==> src/rtl/flag_pkg.sv <==
// Flag controller shared definitions: W_RF codes, condition codes,
// branch FSM states and the mask helper functions.
package flag_pkg;

    localparam int NCOND = 16;
    localparam int CW    = $clog2(NCOND);

    localparam logic [2:0] WRF_NONE = 3'b000;
    localparam logic [2:0] WRF_Z    = 3'b001;
    localparam logic [2:0] WRF_SZ   = 3'b010;
    localparam logic [2:0] WRF_SCZ  = 3'b011;
    localparam logic [2:0] WRF_ALL  = 3'b100;

    localparam logic [CW-1:0] COND_AL = 4'd0;
    localparam logic [CW-1:0] COND_EQ = 4'd1;
    localparam logic [CW-1:0] COND_NE = 4'd2;
    localparam logic [CW-1:0] COND_MI = 4'd3;
    localparam logic [CW-1:0] COND_PL = 4'd4;
    localparam logic [CW-1:0] COND_CS = 4'd5;
    localparam logic [CW-1:0] COND_CC = 4'd6;
    localparam logic [CW-1:0] COND_VS = 4'd7;
    localparam logic [CW-1:0] COND_VC = 4'd8;
    localparam logic [CW-1:0] COND_LT = 4'd9;
    localparam logic [CW-1:0] COND_GE = 4'd10;
    localparam logic [CW-1:0] COND_LE = 4'd11;
    localparam logic [CW-1:0] COND_GT = 4'd12;
    localparam logic [CW-1:0] COND_HI = 4'd13;
    localparam logic [CW-1:0] COND_LS = 4'd14;
    localparam logic [CW-1:0] COND_NV = 4'd15;

    typedef enum logic [1:0] {
        BR_IDLE,
        BR_WAIT,
        BR_ACK
    } br_state_t;

    // Flags written by a W_RF code, as {O,S,C,Z}.
    function automatic logic [3:0] wrf_mask(input logic [2:0] wrf);
        case (wrf)
            WRF_Z:   return 4'b0001;
            WRF_SZ:  return 4'b0101;
            WRF_SCZ: return 4'b0111;
            WRF_ALL: return 4'b1111;
            default: return 4'b0000;
        endcase
    endfunction

    // Flags read by a condition code, as {O,S,C,Z}.
    function automatic logic [3:0] need_mask(input logic [CW-1:0] cond);
        case (cond)
            COND_EQ, COND_NE: return 4'b0001;
            COND_MI, COND_PL: return 4'b0100;
            COND_CS, COND_CC: return 4'b0010;
            COND_VS, COND_VC: return 4'b1000;
            COND_LT, COND_GE: return 4'b1100;
            COND_LE, COND_GT: return 4'b1101;
            COND_HI, COND_LS: return 4'b0011;
            default:          return 4'b0000;
        endcase
    endfunction

endpackage

==> src/rtl/flag_ctrl_if.sv <==
// Flag controller bus: execute updates, branch handshake, save/restore.
// master = execute/branch/interrupt side, slave = flag_ctrl.
interface flag_ctrl_if;
    import flag_pkg::*;

    logic          ex_valid;
    logic [2:0]    ex_wrf;
    logic [3:0]    ex_flags;
    logic          br_req;
    logic [CW-1:0] br_cond;
    logic          br_ack;
    logic          br_taken;
    logic          save;
    logic          restore;
    logic [3:0]    flags;
    logic          pend;

    modport master (
        output ex_valid, ex_wrf, ex_flags,
        output br_req, br_cond, save, restore,
        input  br_ack, br_taken, flags, pend
    );

    modport slave (
        input  ex_valid, ex_wrf, ex_flags,
        input  br_req, br_cond, save, restore,
        output br_ack, br_taken, flags, pend
    );

endinterface

==> src/rtl/flag_cond_eval.sv <==
// Combinational condition evaluator: {i_cond, i_flags} -> o_taken.
// Ports: i_cond condition code, i_flags {O,S,C,Z}, o_taken result.
module flag_cond_eval
    import flag_pkg::*;
(
    input  logic [CW-1:0] i_cond,
    input  logic [3:0]    i_flags,
    output logic          o_taken
);

    logic w_o, w_s, w_c, w_z, w_lt;

    assign w_o  = i_flags[3];
    assign w_s  = i_flags[2];
    assign w_c  = i_flags[1];
    assign w_z  = i_flags[0];
    assign w_lt = w_s ^ w_o;

    always_comb begin
        o_taken = 1'b0;
        case (i_cond)
            COND_AL: o_taken = 1'b1;
            COND_EQ: o_taken = w_z;
            COND_NE: o_taken = ~w_z;
            COND_MI: o_taken = w_s;
            COND_PL: o_taken = ~w_s;
            COND_CS: o_taken = w_c;
            COND_CC: o_taken = ~w_c;
            COND_VS: o_taken = w_o;
            COND_VC: o_taken = ~w_o;
            COND_LT: o_taken = w_lt;
            COND_GE: o_taken = ~w_lt;
            COND_LE: o_taken = w_z | w_lt;
            COND_GT: o_taken = ~w_z & ~w_lt;
            COND_HI: o_taken = w_c & ~w_z;
            COND_LS: o_taken = ~w_c | w_z;
            default: o_taken = 1'b0;
        endcase
    end

endmodule

==> src/rtl/flag_ctrl.sv <==
// Status flag owner: pending update stage, committed flags, shadow copy,
// branch-condition FSM. Ports: clk, rst (sync, active-high), bus (slave).
module flag_ctrl
    import flag_pkg::*;
(
    input  logic        clk,
    input  logic        rst,
    flag_ctrl_if.slave  bus
);

    logic [3:0] r_flags;
    logic [3:0] r_shadow;
    logic       r_pend;
    logic [3:0] r_pmask;
    logic [3:0] r_pvals;
    logic       r_ack;
    logic       r_taken;
    br_state_t  r_state;

    logic [3:0] w_exmask;
    logic       w_cap;
    logic [3:0] w_commit;
    logic [3:0] w_need;
    logic       w_hazard;
    logic       w_eval;

    assign w_exmask = bus.ex_valid ? wrf_mask(bus.ex_wrf) : 4'b0000;
    assign w_cap    = |w_exmask;

    // Flags value after this cycle's commit, before any restore.
    assign w_commit = r_pend ? ((r_flags & ~r_pmask) | (r_pvals & r_pmask))
                             : r_flags;

    assign w_need   = need_mask(bus.br_cond);
    assign w_hazard = (r_pend & |(r_pmask & w_need)) |
                      (|(w_exmask & w_need));

    flag_cond_eval u_eval (
        .i_cond  (bus.br_cond),
        .i_flags (r_flags),
        .o_taken (w_eval)
    );

    always_ff @(posedge clk) begin
        if (rst) begin
            r_flags  <= 4'b0000;
            r_shadow <= 4'b0000;
            r_pend   <= 1'b0;
            r_pmask  <= 4'b0000;
            r_pvals  <= 4'b0000;
        end else begin
            if (bus.save)
                r_shadow <= w_commit;
            r_flags <= bus.restore ? r_shadow : w_commit;
            // Restore throws away both the pending and the incoming update.
            r_pend  <= w_cap & ~bus.restore;
            if (w_cap) begin
                r_pmask <= w_exmask;
                r_pvals <= bus.ex_flags;
            end
        end
    end

    always_ff @(posedge clk) begin
        if (rst) begin
            r_state <= BR_IDLE;
            r_ack   <= 1'b0;
            r_taken <= 1'b0;
        end else begin
            case (r_state)
                BR_IDLE: begin
                    r_ack   <= 1'b0;
                    r_taken <= 1'b0;
                    if (bus.br_req)
                        r_state <= BR_WAIT;
                end
                BR_WAIT: begin
                    if (!bus.br_req) begin
                        r_state <= BR_IDLE;
                    end else if (!bus.restore && !w_hazard) begin
                        // Restore cycle re-evaluates on restored flags next.
                        r_ack   <= 1'b1;
                        r_taken <= w_eval;
                        r_state <= BR_ACK;
                    end
                end
                BR_ACK: begin
                    r_ack   <= 1'b0;
                    r_taken <= 1'b0;
                    r_state <= BR_IDLE;
                end
                default: begin
                    r_ack   <= 1'b0;
                    r_taken <= 1'b0;
                    r_state <= BR_IDLE;
                end
            endcase
        end
    end

    assign bus.flags    = r_flags;
    assign bus.pend     = r_pend;
    assign bus.br_ack   = r_ack;
    assign bus.br_taken = r_taken;

endmodule

==> src/flat_wrapper.sv <==
// flat-port wrapper written by rule: the top's interface ports become plain ports
module flag_ctrl_flat import flag_pkg::*;
  (clk, rst, bus_ex_valid, bus_ex_wrf, bus_ex_flags, bus_br_req, bus_br_cond, bus_save, bus_restore, bus_br_ack, bus_br_taken, bus_flags, bus_pend);
  flag_ctrl_if bus_i ();
  input  logic clk;
  input  logic rst;
  input wire logic [$bits(bus_i.ex_valid)-1:0] bus_ex_valid;
  input wire logic [$bits(bus_i.ex_wrf)-1:0] bus_ex_wrf;
  input wire logic [$bits(bus_i.ex_flags)-1:0] bus_ex_flags;
  input wire logic [$bits(bus_i.br_req)-1:0] bus_br_req;
  input wire logic [$bits(bus_i.br_cond)-1:0] bus_br_cond;
  input wire logic [$bits(bus_i.save)-1:0] bus_save;
  input wire logic [$bits(bus_i.restore)-1:0] bus_restore;
  output wire logic [$bits(bus_i.br_ack)-1:0] bus_br_ack;
  output wire logic [$bits(bus_i.br_taken)-1:0] bus_br_taken;
  output wire logic [$bits(bus_i.flags)-1:0] bus_flags;
  output wire logic [$bits(bus_i.pend)-1:0] bus_pend;
  assign bus_i.ex_valid = bus_ex_valid;
  assign bus_i.ex_wrf = bus_ex_wrf;
  assign bus_i.ex_flags = bus_ex_flags;
  assign bus_i.br_req = bus_br_req;
  assign bus_i.br_cond = bus_br_cond;
  assign bus_i.save = bus_save;
  assign bus_i.restore = bus_restore;
  assign bus_br_ack = bus_i.br_ack;
  assign bus_br_taken = bus_i.br_taken;
  assign bus_flags = bus_i.flags;
  assign bus_pend = bus_i.pend;
  flag_ctrl u_core (.clk(clk), .rst(rst), .bus(bus_i));
endmodule
==> config.mk <==
export PLATFORM = ihp-sg13g2
export DESIGN_NAME = flag_ctrl_flat
export DESIGN_NICKNAME = d
export VERILOG_FILES = /design/src/rtl/flag_pkg.sv /design/src/rtl/flag_ctrl_if.sv /design/src/rtl/flag_cond_eval.sv /design/src/rtl/flag_ctrl.sv /design/src/flat_wrapper.sv
export SDC_FILE = /design/constraint.sdc
export NUM_CORES = 1
export LEC_CHECK = 0
export BUFFER_PORTS_ARGS = -buffer_cell sg13g2_buf_2
export CORE_AREA = 18 18 89 92
export DETAILED_ROUTE_END_ITERATION = 7
export DIE_AREA = 0 0 107 110
export GPL_ROUTABILITY_DRIVEN = 0
export PLACE_DENSITY = 0.84
export SETUP_SLACK_MARGIN = 0.3
export SYNTH_ARGS = -nofsm -noshare
export SYNTH_HDL_FRONTEND = slang
export SYNTH_SLANG_ARGS = --single-unit
==> constraint.sdc <==
create_clock -name clk -period 1.2 [get_ports clk]
set_input_delay 0.24 -clock clk [delete_from_list [all_inputs] [get_ports clk]]
set_output_delay 0.24 -clock clk [all_outputs]
set_load 0.01 [all_outputs]
==> run_results.csv, run 1 <==
group,metric,value,unit
detailed_routing,metal4WireLength,105,µm
worst_setup_path,cpLargestDelayFamily,"buffers and inverters",
global_route,antenna_found_initial,0,
clock_tree,insertion_delay,190,ps
global_route,grt_max_degree,9,
pwr,leakagePower,129,nW
pwr,swShare,17.7,%
clock_tree,cts_hold_buf,0,
worst_setup_path,rrSetupSlack,130,ps
global_route,overflow,0,
pwr,power.share.clock,21.5,%
place,place_hpwl,3620,µm
worst_setup_path,end_kind,"register",
final_layout,drive_above_1_share,23.0,%
timing,hold_slack,211,ps
global_route,grt_pass1_vias,1304,
synth,synth.distinct_cells,25,
final_layout,final_cells,256,
timing,max_freq,865,MHz
synth,synthTopCellsByArea,"dfrbpq_1, a21oi_1, nand2_1, mux2_1, o21ai_1",
synth,synth.largest_area_cell,"dfrbpq_1",
global_route,grt_pass1_wl,8030,µm
clock_tree,numCtsBuffers,5,
timing,hold_violations,0,
timing,drv_slew,0,
timing,rsz0062_at_grt,"yes",
clock_tree,cts.clk_slew.worst_paths,40,ps
floorplanning,dieArea,11800,µm²
global_route,grtUsageTotal,6.17,%
clock_tree,htreeDepth,2,
worst_setup_path,path_cells,"buf_16, and2_2, buf_1, buf_1, buf_1, buf_2, buf_2, buf_2, buf_1, buf_2, buf_2, buf_2, o21ai_1, a21oi_1",
pwr,power.internal,0.00124,W
worst_setup_path,slowest_stage,"and2_2",
detailed_routing,wl_metal3,1900,µm
synth,yosysTopAreaCellShare,41.9,%
floorplanning,n_tap_cell,0,
timing,tightest_slew,157,ps
run,cap_violations,0,
detailed_routing,post_drt_wl_per_cell,19.6,µm
pwr,finalPower,0.00151,W
clock_tree,cts_tree,"done",
clock_tree,clkSinkCount,21,
timing,min_period_over_period,96.3,%
worst_setup_path,cp_common_cell,"buf_2",
clock_tree,clk_path_buf_depth,2,
worst_setup_path,start_kind,"input port",
timing,setup_viol_count_final,0,
floorplanning,core-area,5070,µm²
worst_setup_path,critPathMaxStageDelay,90,ps
clock_tree,cts_root_buf,"buf_4",
pwr,p_per_area,452,nW/µm²
detailed_routing,drc,0,
synth,syn-cell-area,2450,µm²
place,dp.cells,231,
detailed_routing,finalWirelength,5010,µm
timing,fin_worst_skew,6.70,ps
place,placed_cell_area,2940,µm²
final_layout,diodes,0,
timing,relSlewSlack,93.7,%
synth,netlist_instances,163,
worst_setup_path,cp.required,1270,ps
worst_setup_path,worst-path-buf-inv,11,
synth,ys_ff_latch,21,
floorplanning,num_io_pins,24,
outcome,status,"finished clean",
final_layout,syn_to_final_growth,36.3,%
pwr,max-vdd-ir-drop,9.23,mV
pwr,p_comb_share,13.8,%
detailed_routing,drt_iter0_drc,89,
worst_setup_path,path_class,"input port to register",
final_layout,num-fill-cells,257,
detailed_routing,antenna_left,0,
timing,period_needed,1160,ps
worst_setup_path,arrival,1220,ps
detailed_routing,avgViaCountPerCell,5.14,
synth,syn_avg_cell_area,15.1,µm²
floorplanning,die_y,110,µm
floorplanning,start_util,48.4,%
pwr,switchingPower,0.000268,W
place,portBuffers,23,
floorplanning,die_w,107,µm
synth,yosysWarnings,1,
detailed_routing,drt_first_pass_iters,4,
timing,drv_fanout,0,
pwr,share_seq_of_total_power,64.7,%
synth,ys_seq_area_share,41.9,%
detailed_routing,wl_metal2,3000,µm
floorplanning,rows,19,
final_layout,final_cell_area,3350,µm²
hold_path,worstHoldPathType,"input port to register",
final_layout,final_nets,272,
detailed_routing,detailroute.via_count,1315,
worst_setup_path,critPathMaxFanout,5,
-- worst register-to-register path: stages, from the launching register on --
cell	delay, ps
dfrbpq_2	220
and2_1	110
mux2_1	130
a21oi_1	90
o21ai_1	70
a221oi_1	170
nor2_1	60
mux2_1	110
-- power by group through the flow --
stage | combinational [W] | sequential [W] | clock (W)
2_1_floorplan | 0.000109 | 0.000986 | 0
3_3_place_gp | 0.000157 | 0.000988 | 0
3_5_place_dp | 0.000162 | 0.000989 | 0
4_1_cts | 0.000184 | 0.000979 | 0.000337
5_1_grt | 0.000229 | 0.000979 | 0.000364
6_report | 0.000209 | 0.000979 | 0.000325
-- per-layer routing --
layer,track usage (%),part of all wire [%],vias up
Metal5,0,0,-
Metal4,0,2.1,0
Metal3,8.39,38,20
Metal2,17.1,60,563
Metal1,-,-,732
-- repair_timing --
action | CTS | global route
endpoints found under the setup margin | 9 | 11
gates cloned | 0 | 0
resized for setup | 14 | 16
pin swaps | 6 | 9
setup buffers | 12 | 5
-- synthesized netlist by cell type (all sizes together) --
master  count
buf         7
inv         7
nand3       3
and3        2
nor3        2
xor2        3
dfrbpq     21
nand2      22
o21ai      14
a221oi      3
mux2       13
nand2b      4
and2        8
a21o        1
nand3b      2
a21oi      22
nor2       16
a22oi       2
nor2b      10
tiehi       1
-- registers in the layout, summed over array words and instances (netlist names) --
signal	cells
u_core.bus.flags	4
u_core.r_pmask	4
u_core.r_pvals	4
u_core.r_shadow	4
u_core.r_state	2
u_core.bus.br_ack	1
u_core.bus.br_taken	1
u_core.bus.pend	1
-- layout by cell type (no fill, tap or decap), types with 8 or more instances in the layout --
| cell | instances |
|---|---|
| o21ai_1 | 14 |
| inv_1 | 10 |
| buf_2 | 27 |
| nand2_1 | 17 |
| buf_1 | 40 |
| a21oi_1 | 20 |
| dfrbpq_1 | 17 |
| tiehi | 21 |
| nor2b_1 | 8 |
| nor2_1 | 14 |
-- layout make-up --
cell class	count	area, µm²	share of cell area [%]
multi-input cells	127	1310	39.2
clock inverters	3	16.3	0.488
flip-flops and latches	21	1040	31.0
repair buffers	72	719	21.5
clock buffers	5	72.6	2.17
tie cells	21	152	4.56
inverters	7	38.1	1.14
-- worst paths after layout --
| check | startpoint | end | depth (start not counted) |
|---|---|---|---|
| worst max-delay path | bus_ex_wrf[2] | u_core.r_pmask[1]$_SDFFE_PP0P_ | 14 |
| worst min-delay path | bus_br_req | u_core.r_state[0]$_SDFFE_PP0P_ | 3 |
| worst max register to register | u_core.bus.flags[2]$_SDFF_PP0_ | u_core.bus.br_taken$_SDFFE_PP0P_ | 7 |
| worst min register to register | u_core.r_shadow[0]$_SDFFE_PP0P_ | u_core.bus.flags[0]$_SDFF_PP0_ | 2 |
-- logic make-up after synthesis --
| kind of cell | Yosys count | synth area share, % |
|---|---|---|
| other cells | 1 | 0.296 |
| compound gates | 42 | 16.5 |
| mux | 13 | 10.1 |
| simple gates | 69 | 23.6 |
| flops | 21 | 41.9 |
| xor+xnor | 3 | 1.77 |
| buf+inv | 14 | 5.91 |
-- through the flow --
stage	util, %	setup WS, ps	setup TNS (ps)
2_1_floorplan	-	-27.4	-27.4
3_3_place_gp	58.0	-55.1	-132
3_5_place_dp	58.0	-85.7	-196
4_1_cts	63.5	126	0
5_1_grt	66.0	2.32	0
6_report	66.0	44.0	0
No activity file was read; power rests on OpenSTA's default activity.
==> inputs of run 2 (changes only) <==
--- a/config.mk
+++ b/config.mk
@@ -6,11 +6,11 @@
 export NUM_CORES = 1
 export LEC_CHECK = 0
 export BUFFER_PORTS_ARGS = -buffer_cell sg13g2_buf_2
-export CORE_AREA = 18 18 89 92
+export CORE_AREA = 18 18 83 99
 export DETAILED_ROUTE_END_ITERATION = 7
-export DIE_AREA = 0 0 107 110
+export DIE_AREA = 0 0 101 117
 export GPL_ROUTABILITY_DRIVEN = 0
-export PLACE_DENSITY = 0.84
+export PLACE_DENSITY_LB_ADDON = 0.08
 export SETUP_SLACK_MARGIN = 0.3
 export SYNTH_ARGS = -nofsm -noshare
 export SYNTH_HDL_FRONTEND = slang
==> run_results.csv, run 2 (synthesized netlist as in run 1, its figures left out) <==
group,metric,value,unit
floorplanning,die_y,117,µm
timing,max_freq,863,MHz
timing,drv_fanout,0,
timing,drv_slew,0,
pwr,switchingPower,0.000250,W
clock_tree,cts.clk_slew.worst_paths,40,ps
worst_setup_path,path_class,"input port to register",
timing,setup_viol_count_final,0,
pwr,p_per_area,462,nW/µm²
global_route,overflow,0,
final_layout,num-fill-cells,283,
final_layout,drive_above_1_share,21.0,%
timing,min_period_over_period,96.5,%
floorplanning,num_io_pins,24,
worst_setup_path,end_kind,"register",
worst_setup_path,cp.required,1270,ps
detailed_routing,avgViaCountPerCell,5.35,
pwr,power.internal,0.00123,W
detailed_routing,antenna_left,0,
worst_setup_path,start_kind,"input port",
clock_tree,clkSinkCount,21,
timing,relSlewSlack,93.5,%
timing,tightest_slew,162,ps
detailed_routing,detailroute.via_count,1299,
pwr,max-vdd-ir-drop,3.33,mV
worst_setup_path,critPathMaxFanout,3,
final_layout,mostFrequentLayoutCell,"buf_1",
clock_tree,htreeDepth,2,
final_layout,diodes,0,
hold_path,worstHoldPathType,"input port to register",
final_layout,register_area,1040,µm²
clock_tree,cts_root_buf,"buf_4",
pwr,power.share.clock,21.0,%
final_layout,final_core_util,62.9,%
worst_setup_path,arrival,1230,ps
global_route,grtUsageTotal,6.14,%
pwr,share_seq_of_total_power,65.9,%
floorplanning,rows,21,
detailed_routing,post_drt_wl_per_cell,20.5,µm
floorplanning,dieArea,11800,µm²
global_route,grt_pass1_vias,1262,
final_layout,layout_common_cells,"buf_1, a21oi_1, buf_2",
worst_setup_path,rrSetupSlack,60,ps
clock_tree,cts_tree,"done",
clock_tree,numCtsBuffers,5,
global_route,grt_pass1_wl,8000,µm
place,place_hpwl,3930,µm
floorplanning,core-area,5110,µm²
floorplanning,start_util,48.1,%
outcome,status,"finished clean",
run,cap_violations,0,
place,portBuffers,23,
detailed_routing,drt_first_pass_iters,4,
final_layout,syn_to_final_growth,30.9,%
final_layout,multi_input_area,1290,µm²
global_route,antenna_found_initial,0,
timing,period_needed,1160,ps
pwr,leakagePower,134,nW
floorplanning,die_w,101,µm
global_route,grt_max_degree,9,
detailed_routing,drc,0,
pwr,swShare,16.8,%
timing,rsz0062_at_grt,"yes",
detailed_routing,drt_iter0_drc,83,
pwr,finalPower,0.00148,W
timing,fin_worst_skew,2.43,ps
clock_tree,clk_path_buf_depth,2,
detailed_routing,finalWirelength,4970,µm
clock_tree,insertion_delay,190,ps
final_layout,final_nets,259,
pwr,p_comb_share,13.0,%
floorplanning,n_tap_cell,0,
timing,hold_violations,0,
==> run 2: cell count changes in the layout (fill, tap and decap cells not counted), moves of 2 or more <==
cell	change
buf_2	-5
buf_1	-10
buf_4	+2
a21oi_1	+2
a21oi_2	-2
==> run 2: worst max-delay path, cell delays in order <==
cell and delay [ps]:
buf_16 60, nor2_2 80, mux2_2 150, nand2_2 60, a221oi_1 150, a21oi_1 110, nand3b_1 200, mux2_1 180
==> run 2: layer usage <==
metal / routed length (µm) / vias up / track usage, %
Metal1: - / 708 / -
Metal2: 3000 / 566 / 17.7
Metal3: 1850 / 25 / 8.27
Metal4: 116 / 0 / 0
Metal5: 0 / - / 0
==> run 2: repair_timing <==
action / in CTS / in global routing
setup buffers: 3 / 5
hold buffers: 0 / 0
pin swaps: 7 / 5
gates resized for setup: 13 / 4
setup endpoints to repair: 8 / 8
==> run 2: final timing paths <==
kind	startpoint	endpoint	depth (start not counted)
worst min register to register	u_core.r_state[0]$_SDFFE_PP0P_	u_core.r_state[0]$_SDFFE_PP0P_	1
worst max register to register	u_core.r_pmask[2]$_SDFFE_PP0P_	u_core.bus.br_taken$_SDFFE_PP0P_	7
worst min-delay path	bus_br_req	u_core.r_state[0]$_SDFFE_PP0P_	3
worst max-delay path	bus_ex_wrf[0]	u_core.bus.br_taken$_SDFFE_PP0P_	8
==> run 2: final cells by class <==
class	instances	area share [%]
clock buffers	5	2.26
clock inverters	3	0.508
inverters	7	1.19
multi-input cells	127	40.1
flip-flops and latches	21	32.2
tie cells	21	4.74
repair buffers	59	18.9
==> run 2: power groups by stage <==
stage               logic [W]  registers (W)  clock network (W)
floorplan            0.000109       0.000986                  0
global placement     0.000158       0.000988                  0
detailed placement   0.000165       0.000989                  0
CTS                  0.000181       0.000978           0.000320
global route         0.000213       0.000980           0.000353
finish               0.000193       0.000979           0.000312
==> run 2: per-stage QoR <==
stage                     setup TNS [ps]  instances  hold WS [ps]  cell area (µm²)  worst slack [ps]
after global routing                -113        243           196             3210             -58.8
after floorplan                    -27.4        183           257             2600             -27.4
after detailed placement            -363        227           277             2930              -132
after global placement              -142        227           279             2930             -66.1
final                                  0        243           204             3210              41.8
after CTS                              0        238           200             3140              46.2
